<file path="src/rtl/serial_frame_tx.sv">
// rtl/serial_frame_tx.sv - start/stop framed MSB-first serial transmitter with mid-bit strobe
//
// Ports:
//   clk         system clock, rising edge
//   reset_n     asynchronous active-low reset
//   tx_data     parallel word, registered on the accept edge
//   tx_valid    producer offers tx_data
//   tx_ready    high only in IDLE (combinational)
//   sd_out      serial line, idles high (registered)
//   sd_strobe   one-cycle pulse at the centre of each data bit (registered)
//   busy        frame in progress (registered)
//   frame_done  one-cycle pulse on the last stop-bit cycle (registered)

module serial_frame_tx #(
  parameter int DATA_W  = 8,
  parameter int CLK_DIV = 4
) (
  input  logic              clk,
  input  logic              reset_n,
  input  logic [DATA_W-1:0] tx_data,
  input  logic              tx_valid,
  output logic              tx_ready,
  output logic              sd_out,
  output logic              sd_strobe,
  output logic              busy,
  output logic              frame_done
);

  localparam int CW = $clog2(CLK_DIV);
  localparam int BW = (DATA_W > 1) ? $clog2(DATA_W) : 1;
  localparam logic [CW-1:0] CYC_LAST = CW'(CLK_DIV - 1);
  localparam logic [CW-1:0] CYC_MID  = CW'(CLK_DIV / 2);
  localparam logic [BW-1:0] BIT_LAST = BW'(DATA_W - 1);

  typedef enum logic [1:0] {IDLE, START, DATA, STOP} state_e;

  state_e            state_q, state_d;
  logic [CW-1:0]     cyc_q, cyc_d;
  logic [BW-1:0]     bit_q, bit_d;
  logic [DATA_W-1:0] shift_q, shift_d;
  logic              sd_out_q, sd_out_d;
  logic              strobe_q, strobe_d;
  logic              busy_q, busy_d;
  logic              done_q, done_d;

  always_ff @(posedge clk or negedge reset_n) begin
    if (!reset_n) begin
      state_q  <= IDLE;
      cyc_q    <= '0;
      bit_q    <= '0;
      shift_q  <= '0;
      sd_out_q <= 1'b1;
      strobe_q <= 1'b0;
      busy_q   <= 1'b0;
      done_q   <= 1'b0;
    end else begin
      state_q  <= state_d;
      cyc_q    <= cyc_d;
      bit_q    <= bit_d;
      shift_q  <= shift_d;
      sd_out_q <= sd_out_d;
      strobe_q <= strobe_d;
      busy_q   <= busy_d;
      done_q   <= done_d;
    end
  end

  always_comb begin
    state_d = state_q;
    cyc_d   = cyc_q;
    bit_d   = bit_q;
    shift_d = shift_q;
    case (state_q)
      IDLE: begin
        if (tx_valid) begin
          state_d = START;
          cyc_d   = '0;
          bit_d   = '0;
          shift_d = tx_data;
        end
      end
      START: begin
        if (cyc_q == CYC_LAST) begin
          cyc_d   = '0;
          state_d = DATA;
        end else begin
          cyc_d = cyc_q + CW'(1);
        end
      end
      DATA: begin
        if (cyc_q == CYC_LAST) begin
          cyc_d = '0;
          if (bit_q == BIT_LAST) begin
            state_d = STOP;
            bit_d   = '0;
          end else begin
            bit_d   = bit_q + BW'(1);
            shift_d = shift_q << 1;
          end
        end else begin
          cyc_d = cyc_q + CW'(1);
        end
      end
      STOP: begin
        if (cyc_q == CYC_LAST) begin
          cyc_d   = '0;
          state_d = IDLE;
        end else begin
          cyc_d = cyc_q + CW'(1);
        end
      end
      default: state_d = IDLE;
    endcase
  end

  // Outputs are decoded from the next state so the registered copies line up
  // with state_q in the same cycle.
  always_comb begin
    sd_out_d = 1'b1;
    case (state_d)
      START:   sd_out_d = 1'b0;
      DATA:    sd_out_d = shift_d[DATA_W-1];
      default: sd_out_d = 1'b1;
    endcase
    strobe_d = (state_d == DATA) && (cyc_d == CYC_MID);
    done_d   = (state_d == STOP) && (cyc_d == CYC_LAST);
    busy_d   = (state_d != IDLE);
  end

  assign tx_ready   = (state_q == IDLE);
  assign sd_out     = sd_out_q;
  assign sd_strobe  = strobe_q;
  assign busy       = busy_q;
  assign frame_done = done_q;

endmodule

</file>
<file path="config.mk">
export PLATFORM = asap7
export DESIGN_NAME = serial_frame_tx
export DESIGN_NICKNAME = d
export VERILOG_FILES = /design/src/rtl/serial_frame_tx.sv
export SDC_FILE = /design/constraint.sdc
export NUM_CORES = 1
export LEC_CHECK = 0
export ABC_AREA = 1
export BUFFER_PORTS_ARGS = -buffer_cell BUFx2_ASAP7_75t_R
export CAP_MARGIN = 30
export CORE_MARGIN = 1
export CORE_UTILIZATION = 35
export CORNER = TC
export DETAILED_ROUTE_END_ITERATION = 10
export GPL_ROUTABILITY_DRIVEN = 1
export GPL_TIMING_DRIVEN = 0
export MAX_ROUTING_LAYER = M5
export PLACE_DENSITY = 0.57
export SYNTH_ARGS = -nofsm -noshare
export SYNTH_HDL_FRONTEND = slang
export SYNTH_SLANG_ARGS = --single-unit
</file>
<file path="constraint.sdc">
# times in ps, capacitances in fF
create_clock -name clk -period 340 [get_ports clk]
set_input_delay 34 -clock clk [delete_from_list [all_inputs] [get_ports clk]]
set_output_delay 34 -clock clk [all_outputs]
set_load 2 [all_outputs]
</file>
# [Word-level counts from Yosys, hierarchy flattened]
# Cells that the tools add are included.
[totals] reg_bits=19 latchBits=0 mem_bits_rw=0 mem_bits_ro=0 memories=0
[op_classes] add_sub_neg=2 mul=0 div_mod_pow=0 magnitude_cmp=0 eq_ne=13 n_shift=0 mux=18 bitwise_logic=0 n_reduce_logical=8
[ops] operator="8-bit two-way mux" count=3
[ops] operator="8-bit case mux with 2 select lines" count=1
[ops] operator="2-bit equality test (second input constant)" count=7
[ops] operator="2-bit two-way mux" count=7
[ops] operator="3-bit two-way mux" count=3
[ops] operator="2-bit case mux with 4 select lines" count=1
[ops] operator="2-bit inequality test (second input constant)" count=3
[ops] operator="3-bit case mux with 2 select lines" count=1
[ops] operator="2-bit by 1-bit equality test with 1-bit output (second input constant)" count=2
[ops] operator="2-bit case mux with 2 select lines" count=1
[ops] operator="4-bit AND reduction" count=1
[ops] operator="2-bit nonzero test" count=2
[ops] operator="3-bit by 1-bit adder with 3-bit output (second input constant)" count=1
[ops] operator="3-bit equality test (second input constant)" count=1
[ops] operator="3-bit AND reduction" count=1
[ops] operator="3-bit OR reduction" count=1
[ops] operator="2-bit by 1-bit adder with 2-bit output (second input constant)" count=1
[ops] operator="1-bit logical AND" count=2
[ops] operator="2-bit logical NOT" count=1
[ops] operator="1-bit case mux with 2 select lines" count=1

# [Longest topological paths before layout]
# Gate-level depths: netlist of the first run.
[depth] ltp_word=6 mapped_depth=9

# [Worst setup path before layout of the first run]
# Ideal clock, no wire load.
[synth_path] kind="reg-to-reg" start="reg cyc_q[0]" end="reg sd_out_q (netlist: sd_out)" setup_time_ps=22.8 arrival_time_ps=196.7 t_required_ps=317.2 setup_slack_ps=120.5 path_stages_with_launch=8 path_buffers=0 synth_period_minus_slack_ps=219.5 path_cell_list="DFFASRHQNx1 -> INVx1 -> NAND2x1 -> NOR2x2 -> NAND2x2 -> OAI21x1 -> NOR2x1 -> AOI21x1"
[synth_between] elab_chain_cells=5 elab_cells_between_ends=10 classes_between="3 x eq/ne; 7 x mux"
[synth_lines] element="from (decl)" line="38" rtl="logic [CW-1:0] cyc_q, cyc_d;"
[synth_lines] element="from (signal assigned)" line="58" rtl="cyc_q <= cyc_d;"
[synth_lines] element="2-bit equality test *" line="83, 91, 105"
[synth_lines] element="2-bit two-way mux (on tied branches)" line="105, 83, 91"
[synth_lines] element="2-bit case mux with 4 select lines" line="73" rtl="case (state_q)"
[synth_lines] element="2-bit equality test or 2-bit by 1-bit equality test with 1-bit output (tied branches)" line="120" rtl="case (state_d)"
[synth_lines] element="1-bit case mux with 2 select lines *" line="120"
[synth_lines] element="named net sd_out_d" line="41" rtl="logic sd_out_q, sd_out_d;"
[synth_lines] element="to (signal assigned)" line="61" rtl="sd_out_q <= sd_out_d;"
[synth_lines] element="to (decl)" line="41"
# The timed path passes the listed nets; every way through them passes the cells marked *. The select of a mux whose other input is x is not followed.
# A chain may end at the register's enable or synchronous reset.

# [Final worst setup path of the first run]
[layout_path] start="reg cyc_q[0]" end="reg shift_q[1]"
[layout_between] elab_chain_cells=3
[layout_lines] element="2-bit equality test" line="91" rtl="if (cyc_q == CYC_LAST) begin"
[layout_lines] element="2-bit inequality test (no line)"
[layout_lines] element="4-bit AND reduction (no line)"
[layout_lines] element="to (signal assigned)" line="60" rtl="shift_q <= shift_d;"
[layout_lines] element="to (decl)" line="40" rtl="logic [DATA_W-1:0] shift_q, shift_d;"
# Every way passes these cells.

==> results of run 1 <==
## routing by layer
metal | track usage (%) | routed length [um] | share of wire, % | up-vias
M7 | - | 0 | 0 | -
M1 | - | - | - | 400
M3 | 8.082 | 111 | 47 | 36
M6 | - | 0 | 0 | 0
M4 | 1.374 | 14 | 6.0 | 16
M5 | 2.049 | 12 | 5.1 | 0
M2 | 9.313 | 96 | 41 | 519
## report_power, final
| group | leakage, nW | internal, W | total [W] | switching [W] |
|---|---|---|---|---|
| registers | 3.19 | 0.000105 | 0.000123 | 0.0000174 |
| clock network | 0.273 | 0.0000120 | 0.0000319 | 0.0000199 |
| logic | 9.00 | 0.0000959 | 0.000232 | 0.000136 |
| total | 12.5 | 0.000213 | 0.000387 | 0.000174 |
## final timing paths
check,start,end,slack (ps),cells after the start
hold reg to reg,bit_q[2]$_DFFE_PN0P_,bit_q[2]$_DFFE_PN0P_,60,1
max in group asynchronous,reset_n,sd_out$_DFF_PN1_,285,2
hold / removal,tx_data[4],shift_q[4]$_DFFE_PN0P_,4,3
setup reg to reg,cyc_q[0]$_DFF_PN0_,shift_q[1]$_DFFE_PN0P_,105,7
setup / recovery,cyc_q[0]$_DFF_PN0_,shift_q[1]$_DFFE_PN0P_,105,7
min in group asynchronous,reset_n,cyc_q[1]$_DFF_PN0_,8,2
## metrics by stage
stage / setup WS (ps) / total power [W] / std cells / util (%)
after global routing: 91.93 / 0.0004054 / 202 / 43.84
after CTS: 104.5 / 0.0003913 / 202 / 43.84
after detailed placement: 108.2 / 0.0003597 / 197 / 43.06
after global placement: 109.4 / 0.0003572 / 197 / 43.06
after floorplan: 120.5 / 0.0003323 / 132 / -
final: 105.0 / 0.0003869 / 202 / 43.84
## worst reg2reg max path: cells and delay by family (launching register included)
family,cells,stage delay (ps)
AO/OA/AOI/OAI,1,14
buffers and inverters,2,49
flip-flops,1,80
AND/OR/NAND/NOR,4,76
## layout make-up
| type | count | area [um^2] | area share (%) |
|---|---|---|---|
| inverter | 24 | 1.225 | 6.034 |
| tap | 50 | 1.458 | 7.184 |
| buffer | 4 | 0.5249 | 2.586 |
| tie | 19 | 0.8311 | 4.095 |
| timing repair buffer | 16 | 1.166 | 5.747 |
| clock buffer | 4 | 0.2916 | 1.437 |
| multi-input combinational | 66 | 7.596 | 37.43 |
| sequential | 19 | 7.203 | 35.49 |
## state kept, by name, indices dropped and copies added, names as in the netlist
name / flops
shift_q: 8
sd_strobe: 1
bit_q: 3
busy: 1
sd_out: 1
state_q: 2
cyc_q: 2
frame_done: 1
## cell usage in the layout (no fill, tap or decap), drive strengths merged
master and instances:
OA21 5, NOR3 1, NOR2 11, AO21 3, AO22 1, AND2 1, OAI21 2, AOI22 6
NAND3 1, DFFASRHQN 19, AOI21 4, AND3 1, NAND2 28, TIEHI 19, INV 24, OR3 1
BUF 24, XOR2 1
## what timing repair did
item	CTS	global route
hold buffers	1	0
hold endpoints to repair	18	0
setup buffers	0	0
endpoints found under the setup margin	0	0
## cells by family after synthesis
kind of cell	Yosys count	synth area share, %
AO/OA/AOI/OAI	21	15.03
XOR/XNOR	1	0.9666
buffers and inverters	28	10.54
flip-flops	19	43.41
other	1	0.2636
AND/OR/NAND/NOR	44	29.79
==> results_dict.tcl, run 1 <==
set metrics [dict create \
    gp_congestion 0.4968 \
    relSlewSlack_pct 73.59 \
    synth_top_area_cell "DFFASRHQNx1" \
    timing.max_cap.violations 0 \
    number_of_max_slew_violations_in_the_final_report 0 \
    synthToLayoutAreaGrowth_pct 22.32 \
    criticalPathCategory "flip-flop to flip-flop" \
    worst_skew_pair.late_latency_ps 45 \
    tritoncts.num_buffers 3 \
    fmaxAchievable_ghz 4.256 \
    arrival_ps 264 \
    fin_area_um2 20.30 \
    core.rowCount 25 \
    top_flip_flop_cell_by_instance_count_after_synthesis "DFFASRHQNx1" \
    antenna_cells 0 \
    placed_cell_area_um2 19.93 \
    synth_most_common_cell "NAND2x1" \
    synth_async_sr_flop_share_pct 100.0 \
    fin_worst_hold_slack_ps 3.517 \
    route.vias.total 971 \
    hp-class "input pin to flip-flop" \
    synth.top_cell.area_share_pct 43.41 \
    ctsResizeCount 0 \
    postSynthCellCount 114 \
    synth_seq_area_share_pct 43.41 \
    cts_buffer_depth 2 \
    die_x_um 8.885 \
    cts.reportedPaths.clkPinSlew_ps 32 \
    result_of_the_run "finished, final reports clean" \
    cts_tree "built" \
    height_of_the_die_um 8.885 \
    actual_transition_at_the_worst_max_transition_pin_ps 84.53 \
    timing.critical_path.mode_cell "NAND2x1" \
    syn_area_per_cell_um2 0.1455 \
    clock_tree.root_cell "BUFx2" \
    ioPinCount 16 \
    synth-warning-count 1 \
    power_density_nw_per_um2 19060 \
    worst_vdd_drop_uv 2808 \
    grt_usage_pct 5.528 \
    ctsHtreeMaxLevel 1 \
    timing.critical_path.to_type "flip-flop" \
    critical_path.n_buffers_inverters 2 \
    cp_slowest_stage_delay_ps 80 \
    hpwl_um 188.5 \
    detailedRoute.firstPassIterationCount 2 \
    power.static_leakage_nw 12.46 \
    layout_min_cycle_time_ps 235.0 \
    via_per_inst 4.807 \
    num-fill-cells 243 \
    setup.worst_path.start_class "flip-flop" \
    placement.io_buffers 15 \
    critPathTopFamily "flip-flops" \
    synth-seq-cells 19 \
    synth.top_cells.by_count "20 x NAND2x1, 19 x DFFASRHQNx1, 16 x INVx1" \
    global_route.overflow_total 0 \
    grt_setup_unrepaired "no" \
    first_global_vias 972 \
    totalNegativeSetupSlack_ps 0 \
    syn-cell-area_um2 16.59 \
    core-area_um2 46.29 \
    final_min_period_over_clock_period_pct 69.11 \
    synth_cell_type_count 23 \
    clock-sinks 19 \
    dieArea_um2 78.94 \
    critical_path_s_slowest_cell "DFFASRHQNx1" \
    fraction_of_layout_cells_with_a_size_suffix_above_1_pct 35.53 \
    layout.nets 164 \
    setup_viol 0 \
    cp_max_fo 5 \
    final_antenna_net_count 0 \
    initial_standard_cell_utilization_of_the_core_pct 35.84 \
    worstPathCellList "INVx1, NAND2x1, NOR2x2, NAND2x2, INVx3, AOI22x1, NAND2x1" \
    grt_start_max_net_pins 20 \
    drt-initial-drc-count 10 \
    finalHoldViolations 0 \
    synth.area.top_cells "DFFASRHQNx1 43%, NAND2x1 11%, NAND2x2 7.0%" \
    critical_path_required_ps 369 \
    finalClockSkew_ps 3.657 \
    drc_violations_left 0 \
    postRouteWirelength_um 234 \
    routed_length_per_instance_um 1.158 \
    grt_pass1_wl_um 424 \
]
Power figures use the tool's default switching activity.
==> run 2, diff against run 1 <==
ABC_AREA = 0   (was 1)
clock period = 220 ps   (was 340 ps; I/O delays follow)
==> results_dict.tcl, run 2 <==
set metrics [dict create \
    worst_vdd_drop_uv 5980 \
    worstPathCellList "BUFx3, OR3x1, AOI21x1, AND2x2, AO21x2" \
    syn_area_per_cell_um2 0.1487 \
    finalHoldViolations 0 \
    hp-class "input pin to asynchronous set/reset pin" \
    synth.top_cell.area_share_pct 47.96 \
    fin_worst_hold_slack_ps 5.307 \
    power.static_leakage_nw 14.12 \
    top_register "shift_q" \
    ioPinCount 16 \
    clock-sinks 19 \
    finalClockSkew_ps 4.187 \
    cp_max_fo 5 \
    die_x_um 8.550 \
    top_flip_flop_cell_by_instance_count_after_synthesis "DFFASRHQNx1" \
    gp_congestion 0.4889 \
    layout.nets 170 \
    cp_slowest_stage_delay_ps 71 \
    grt_setup_unrepaired "yes" \
    setup.worst_path.start_class "flip-flop" \
    synth.area.top_cells "DFFASRHQNx1 48%, AO22x1 6.1%, INVx1 5.0%" \
    relSlewSlack_pct 75.02 \
    placement.io_buffers 15 \
    critical_path.n_buffers_inverters 1 \
    first_global_vias 1125 \
    arrival_ps 270 \
    ctsHtreeMaxLevel 1 \
    timing.critical_path.to_type "flip-flop" \
    height_of_the_die_um 8.550 \
    critical_path_required_ps 255 \
    cts_buffer_depth 2 \
    drc_violations_left 0 \
    layout_setup_ws_ps -15.18 \
    number_of_flip_flops_under_the_largest_register_name 8 \
    initial_standard_cell_utilization_of_the_core_pct 37.32 \
    tritoncts.num_buffers 3 \
    clock_tree.root_cell "BUFx2" \
    actual_transition_at_the_worst_max_transition_pin_ps 79.95 \
    synth_seq_area_share_pct 47.96 \
    fraction_of_layout_cells_with_a_size_suffix_above_1_pct 41.77 \
    setup_viol 14 \
    postSynthCellCount 101 \
    routed_length_per_instance_um 1.407 \
    critical_path_s_slowest_cell "DFFASRHQNx1" \
    synth-seq-cells 19 \
    postRouteWirelength_um 287 \
    final_min_period_over_clock_period_pct 106.9 \
    layout.cells.most_common_list "25 x BUFx2, 19 x DFFASRHQNx1, 19 x TIEHIx1" \
    timing.max_cap.violations 0 \
    route.vias.total 1188 \
    global_route.overflow_total 0 \
    layout_min_cycle_time_ps 235.2 \
    fmaxAchievable_ghz 4.252 \
    final_antenna_net_count 0 \
    via_per_inst 5.824 \
    power_density_nw_per_um2 28670 \
    layout_top_registers "shift_q: 8 flops, bit_q: 3 flops" \
    critPathTopFamily "flip-flops" \
    hpwl_um 194.1 \
    synth_cell_type_count 32 \
    totalNegativeSetupSlack_ps -134.7 \
    synth_async_sr_flop_share_pct 100.0 \
    synthToLayoutAreaGrowth_pct 38.06 \
    cts.reportedPaths.clkPinSlew_ps 35 \
    pre_cts_ws_ps -30.77 \
    synth-warning-count 1 \
    criticalPathCategory "flip-flop to flip-flop" \
    core-area_um2 40.24 \
    drt-initial-drc-count 18 \
    antenna_cells 0 \
    violations "setup timing" \
    worst_skew_pair.late_latency_ps 47 \
    grt_usage_pct 6.479 \
    final_common_cell "BUFx2" \
    core.rowCount 23 \
    number_of_max_slew_violations_in_the_final_report 0 \
    synth_top_area_cell "DFFASRHQNx1" \
    grt_start_max_net_pins 19 \
    synth_most_common_cell "DFFASRHQNx1" \
    detailedRoute.firstPassIterationCount 3 \
    cts_tree "built" \
    dieArea_um2 73.10 \
    grt_pass1_wl_um 486 \
    syn-cell-area_um2 15.02 \
    result_of_the_run "finished, violations left" \
    synth.top_cells.by_count "19 x DFFASRHQNx1, 17 x INVx1, 7 x AO21x1, 7 x AO22x1, 6 x OA21x2" \
]
run 2: cell types whose count changed in the layout (fill, tap and decap cells not counted), sizes merged, moves of 2 or more:
cell	delta
NOR2	-8
AO21	+5
AND3	+3
OR3	+5
OA211	+2
AO22	+7
AND2	+2
OR4	+3
INV	-6
XNOR2	+2
NAND2	-25
BUF	+17
AOI22	-5
run 2: logic make-up (layout without fill, tap and decap cells):
| family | after synthesis | in the layout | synth area share, % |
|---|---|---|---|
| AO/OA/AOI/OAI | 32 | 33 | 25.44 |
| XOR/XNOR | 2 | 2 | 2.136 |
| buffers and inverters | 21 | 59 | 7.379 |
| flip-flops | 19 | 19 | 47.96 |
| other | 1 | 19 | 0.2913 |
| AND/OR/NAND/NOR | 26 | 26 | 16.80 |
run 2: worst paths after layout:
check | from | endpoint | slack (ps) | cells after the start
max | cyc_q[0]$_DFF_PN0_ | bit_q[1]$_DFFE_PN0P_ | -15 | 5
min reg2reg | shift_q[0]$_DFFE_PN0P_ | shift_q[0]$_DFFE_PN0P_ | 66 | 2
max in group asynchronous | reset_n | shift_q[6]$_DFFE_PN0P_ | 148 | 5
min in group clk | tx_data[0] | shift_q[0]$_DFFE_PN0P_ | 8 | 3
max reg2reg | cyc_q[0]$_DFF_PN0_ | bit_q[1]$_DFFE_PN0P_ | -15 | 5
min | reset_n | sd_out$_DFF_PN1_ | 5 | 4
run 2: timing repair:
action / CTS / global route
setup buffers: 12 / 0
gates resized for setup: 5 / 3
endpoints found under the hold margin: 22 / 0
endpoints found under the setup margin: 13 / 14
pin swaps: 9 / 4
gates cloned: 1 / 0
hold buffers: 7 / 0
run 2: metrics by stage:
stage / std cells / util, % / cell area (um^2) / power (W)
5_1_grt: 204 / 51.52 / 20.73 / 0.0006148
2_1_floorplan: 119 / - / 15.86 / 0.0004316
6_report: 204 / 51.52 / 20.73 / 0.0005944
3_5_place_dp: 180 / 45.47 / 18.30 / 0.0004701
4_1_cts: 204 / 51.23 / 20.62 / 0.0005881
3_3_place_gp: 180 / 45.47 / 18.30 / 0.0004675
run 2: layer usage:
metal,wire length [um],track usage [%]
M2,111,10.61
M3,140,10.27
M4,22,1.260
M5,12,2.005
M6,0,-
M7,0,-
run 2: area by class of cell:
| type | count | area (um^2) |
|---|---|---|
| tie | 19 | 0.8311 |
| tap | 46 | 1.341 |
| buffer | 3 | 0.3645 |
| clock buffer | 4 | 0.4228 |
| inverter | 18 | 0.8311 |
| timing repair buffer | 34 | 2.843 |
| multi-input combinational | 61 | 6.896 |
| fill | 208 | 19.51 |
| sequential | 19 | 7.203 |
run 2: tightest hold or removal path: cells and delay by family:
| kind | cells | cell delay (ps) |
|---|---|---|
| buffers and inverters | 4 | 63 |
run 2: where the power goes:
group	switching (W)	internal, W
Sequential	0.0000239	0.000166
Combinational	0.000159	0.000179
Clock	0.0000332	0.0000331
==> run 3, diff against run 2 <==
CORE_UTILIZATION = 56   (was 35)
PLACE_DENSITY = default   (was 0.57)
PLACE_DENSITY_LB_ADDON = 0.3   (was default)
==> results_dict.tcl, run 3 (synthesis results as in run 2) <==
set metrics [dict create \
    worstPathCellList "OR3x1, AOI21x1, AND2x2, AO21x2" \
    worstReg2RegStart "state_q[1]$_DFF_PN0_" \
    grt_usage_pct 11.08 \
    number_of_max_slew_violations_in_the_final_report 0 \
    timing.critical_path.to_type "flip-flop" \
    die_x_um 7.178 \
    cp_max_fo 5 \
    layout.nets 175 \
    power_density_nw_per_um2 29020 \
    grt_setup_unrepaired "yes" \
    final_common_cell "BUFx2" \
    tritoncts.num_buffers 3 \
    cts_tree "built" \
    layout_top_registers "shift_q: 8 flops, bit_q: 3 flops" \
    grt_pass1_wl_um 544 \
    ioPinCount 16 \
    final_antenna_net_count 0 \
    hold-path-cell-count 2 \
    critical_path_s_slowest_cell "DFFASRHQNx1" \
    layout.cells.most_common_list "24 x BUFx2, 19 x DFFASRHQNx1, 19 x TIEHIx1" \
    dp.cells 170 \
    ctsHtreeMaxLevel 1 \
    gp_congestion 0.4854 \
    clock-sinks 19 \
    number_of_flip_flops_under_the_largest_register_name 8 \
    height_of_the_die_um 7.178 \
    antenna_cells 0 \
    min_delay_worst_endpoint "shift_q[7]$_DFF_PN0_" \
    drt-initial-drc-count 13 \
    relSlewSlack_pct 76.46 \
    core.rowCount 18 \
    hold_path_startpoint "tx_data[7]" \
    finalHoldViolations 0 \
    result_of_the_run "finished, violations left" \
    instances_no_fill 199 \
    via_per_inst 6.201 \
    worst_vdd_drop_uv 14450 \
    r2r.worst_path.cells 4 \
    routed_length_per_instance_um 1.693 \
    final_util_pct 85.56 \
    final_min_period_over_clock_period_pct 106.1 \
    actual_transition_at_the_worst_max_transition_pin_ps 75.33 \
    dieArea_um2 51.52 \
    fmaxAchievable_ghz 4.285 \
    cp_slowest_stage_delay_ps 86 \
    postRouteWirelength_um 337 \
    finalClockSkew_ps 3.963 \
    detailedRoute.firstPassIterationCount 2 \
    synthToLayoutAreaGrowth_pct 42.04 \
    layout_setup_ws_ps -13.38 \
    first_global_vias 1146 \
    fin_area_um2 21.33 \
    crit_reg_reg_endpoint "bit_q[1]$_DFFE_PN0P_" \
    clock_tree.root_cell "BUFx2" \
    core-area_um2 24.93 \
    route.vias.total 1234 \
    setup.worst_path.start_class "flip-flop" \
    setup_viol 14 \
    criticalPathCategory "flip-flop to flip-flop" \
    global_route.overflow_total 0 \
    hpwl_um 188.4 \
    cts.reportedPaths.clkPinSlew_ps 34 \
    critical_path_required_ps 254 \
    fraction_of_layout_cells_with_a_size_suffix_above_1_pct 46.01 \
    drc_violations_left 0 \
    top_register "shift_q" \
    ff2ff_setup_slack_ps -13 \
    cts_buffer_depth 2 \
    timing.max_cap.violations 0 \
    arrival_ps 268 \
    power.static_leakage_nw 15.86 \
    violations "setup timing" \
    layout_min_cycle_time_ps 233.4 \
    initial_standard_cell_utilization_of_the_core_pct 60.23 \
    placement.io_buffers 15 \
    worst_skew_pair.late_latency_ps 47 \
    placed_cell_area_um2 18.01 \
    grt_start_max_net_pins 19 \
    hp-class "input pin to flip-flop" \
]
run 3: changes by cell type in the layout (fill, tap and decap cells not counted), sizes merged:
cell	change
BUF	+5
run 3: worst max-delay path, delay by kind of cell, from the launching register on:
| family | cells | cell delay, ps |
|---|---|---|
| DFF | 1 | 86 |
| and+or+nand+nor | 2 | 79 |
| AOI/OAI and AO/OA | 2 | 55 |
run 3: where the power goes:
part           total (W)  leakage, nW  internal, W  switching (W)
combinational   0.000361         12.1     0.000189       0.000172
sequential      0.000192         3.26     0.000167      0.0000256
clock          0.0000655        0.512    0.0000331      0.0000324
total           0.000619         15.9     0.000389       0.000230
run 3: worst max path at each step:
stage | end | cells after the start | from
after floorplan | shift_q[1]$_DFFE_PN0P_ | 4 | bit_q[1]$_DFFE_PN0P_
after global placement | shift_q[1]$_DFFE_PN0P_ | 4 | bit_q[1]$_DFFE_PN0P_
after detailed placement | shift_q[3]$_DFFE_PN0P_ | 4 | bit_q[1]$_DFFE_PN0P_
after CTS | bit_q[1]$_DFFE_PN0P_ | 4 | state_q[1]$_DFF_PN0_
after global routing | sd_out$_DFF_PN1_ | 4 | state_q[1]$_DFF_PN0_
final | bit_q[1]$_DFFE_PN0P_ | 4 | state_q[1]$_DFF_PN0_
run 3: layer usage:
layer	vias to the layer above	GRT usage [%]	wire length, um
M7	-	-	0
M6	0	-	0
M5	0	2.931	13
M4	18	1.475	38
M3	100	18.24	172
M2	658	18.76	113
M1	458	-	-
run 3: layout make-up:
class                      instances  area, um^2
multi-input combinational         61       7.275
sequential                        19       7.203
fill                              83       3.601
timing repair buffer              39       3.281
tap                               36       1.050
inverter                          18      0.8311
tie                               19      0.8311
buffer                             3      0.4374
clock buffer                       4      0.4228
run 3: stage by stage:
| stage | total power [W] | hold WS [ps] | TNS, ps | setup slack [ps] |
|---|---|---|---|---|
| floorplan | 0.0004316 | -4.668 | -125.8 | -14.74 |
| global placement | 0.0004636 | 35.63 | -262.9 | -25.86 |
| detailed placement | 0.0004700 | 35.95 | -293.5 | -28.86 |
| CTS | 0.0005990 | 2.615 | -56.63 | -7.870 |
| global route | 0.0006351 | 0.6418 | -188.6 | -17.40 |
| finish | 0.0006191 | 2.009 | -123.7 | -13.38 |
run 3: what timing repair did:
item | 4_1_cts | 5_1_grt
gates cloned | 3 | 0
hold endpoints to repair | 20 | 0
setup endpoints to repair | 13 | 15
setup buffers | 15 | 2
hold buffers | 5 | 0
gates resized for setup | 12 | 5
pin swaps | 11 | 14
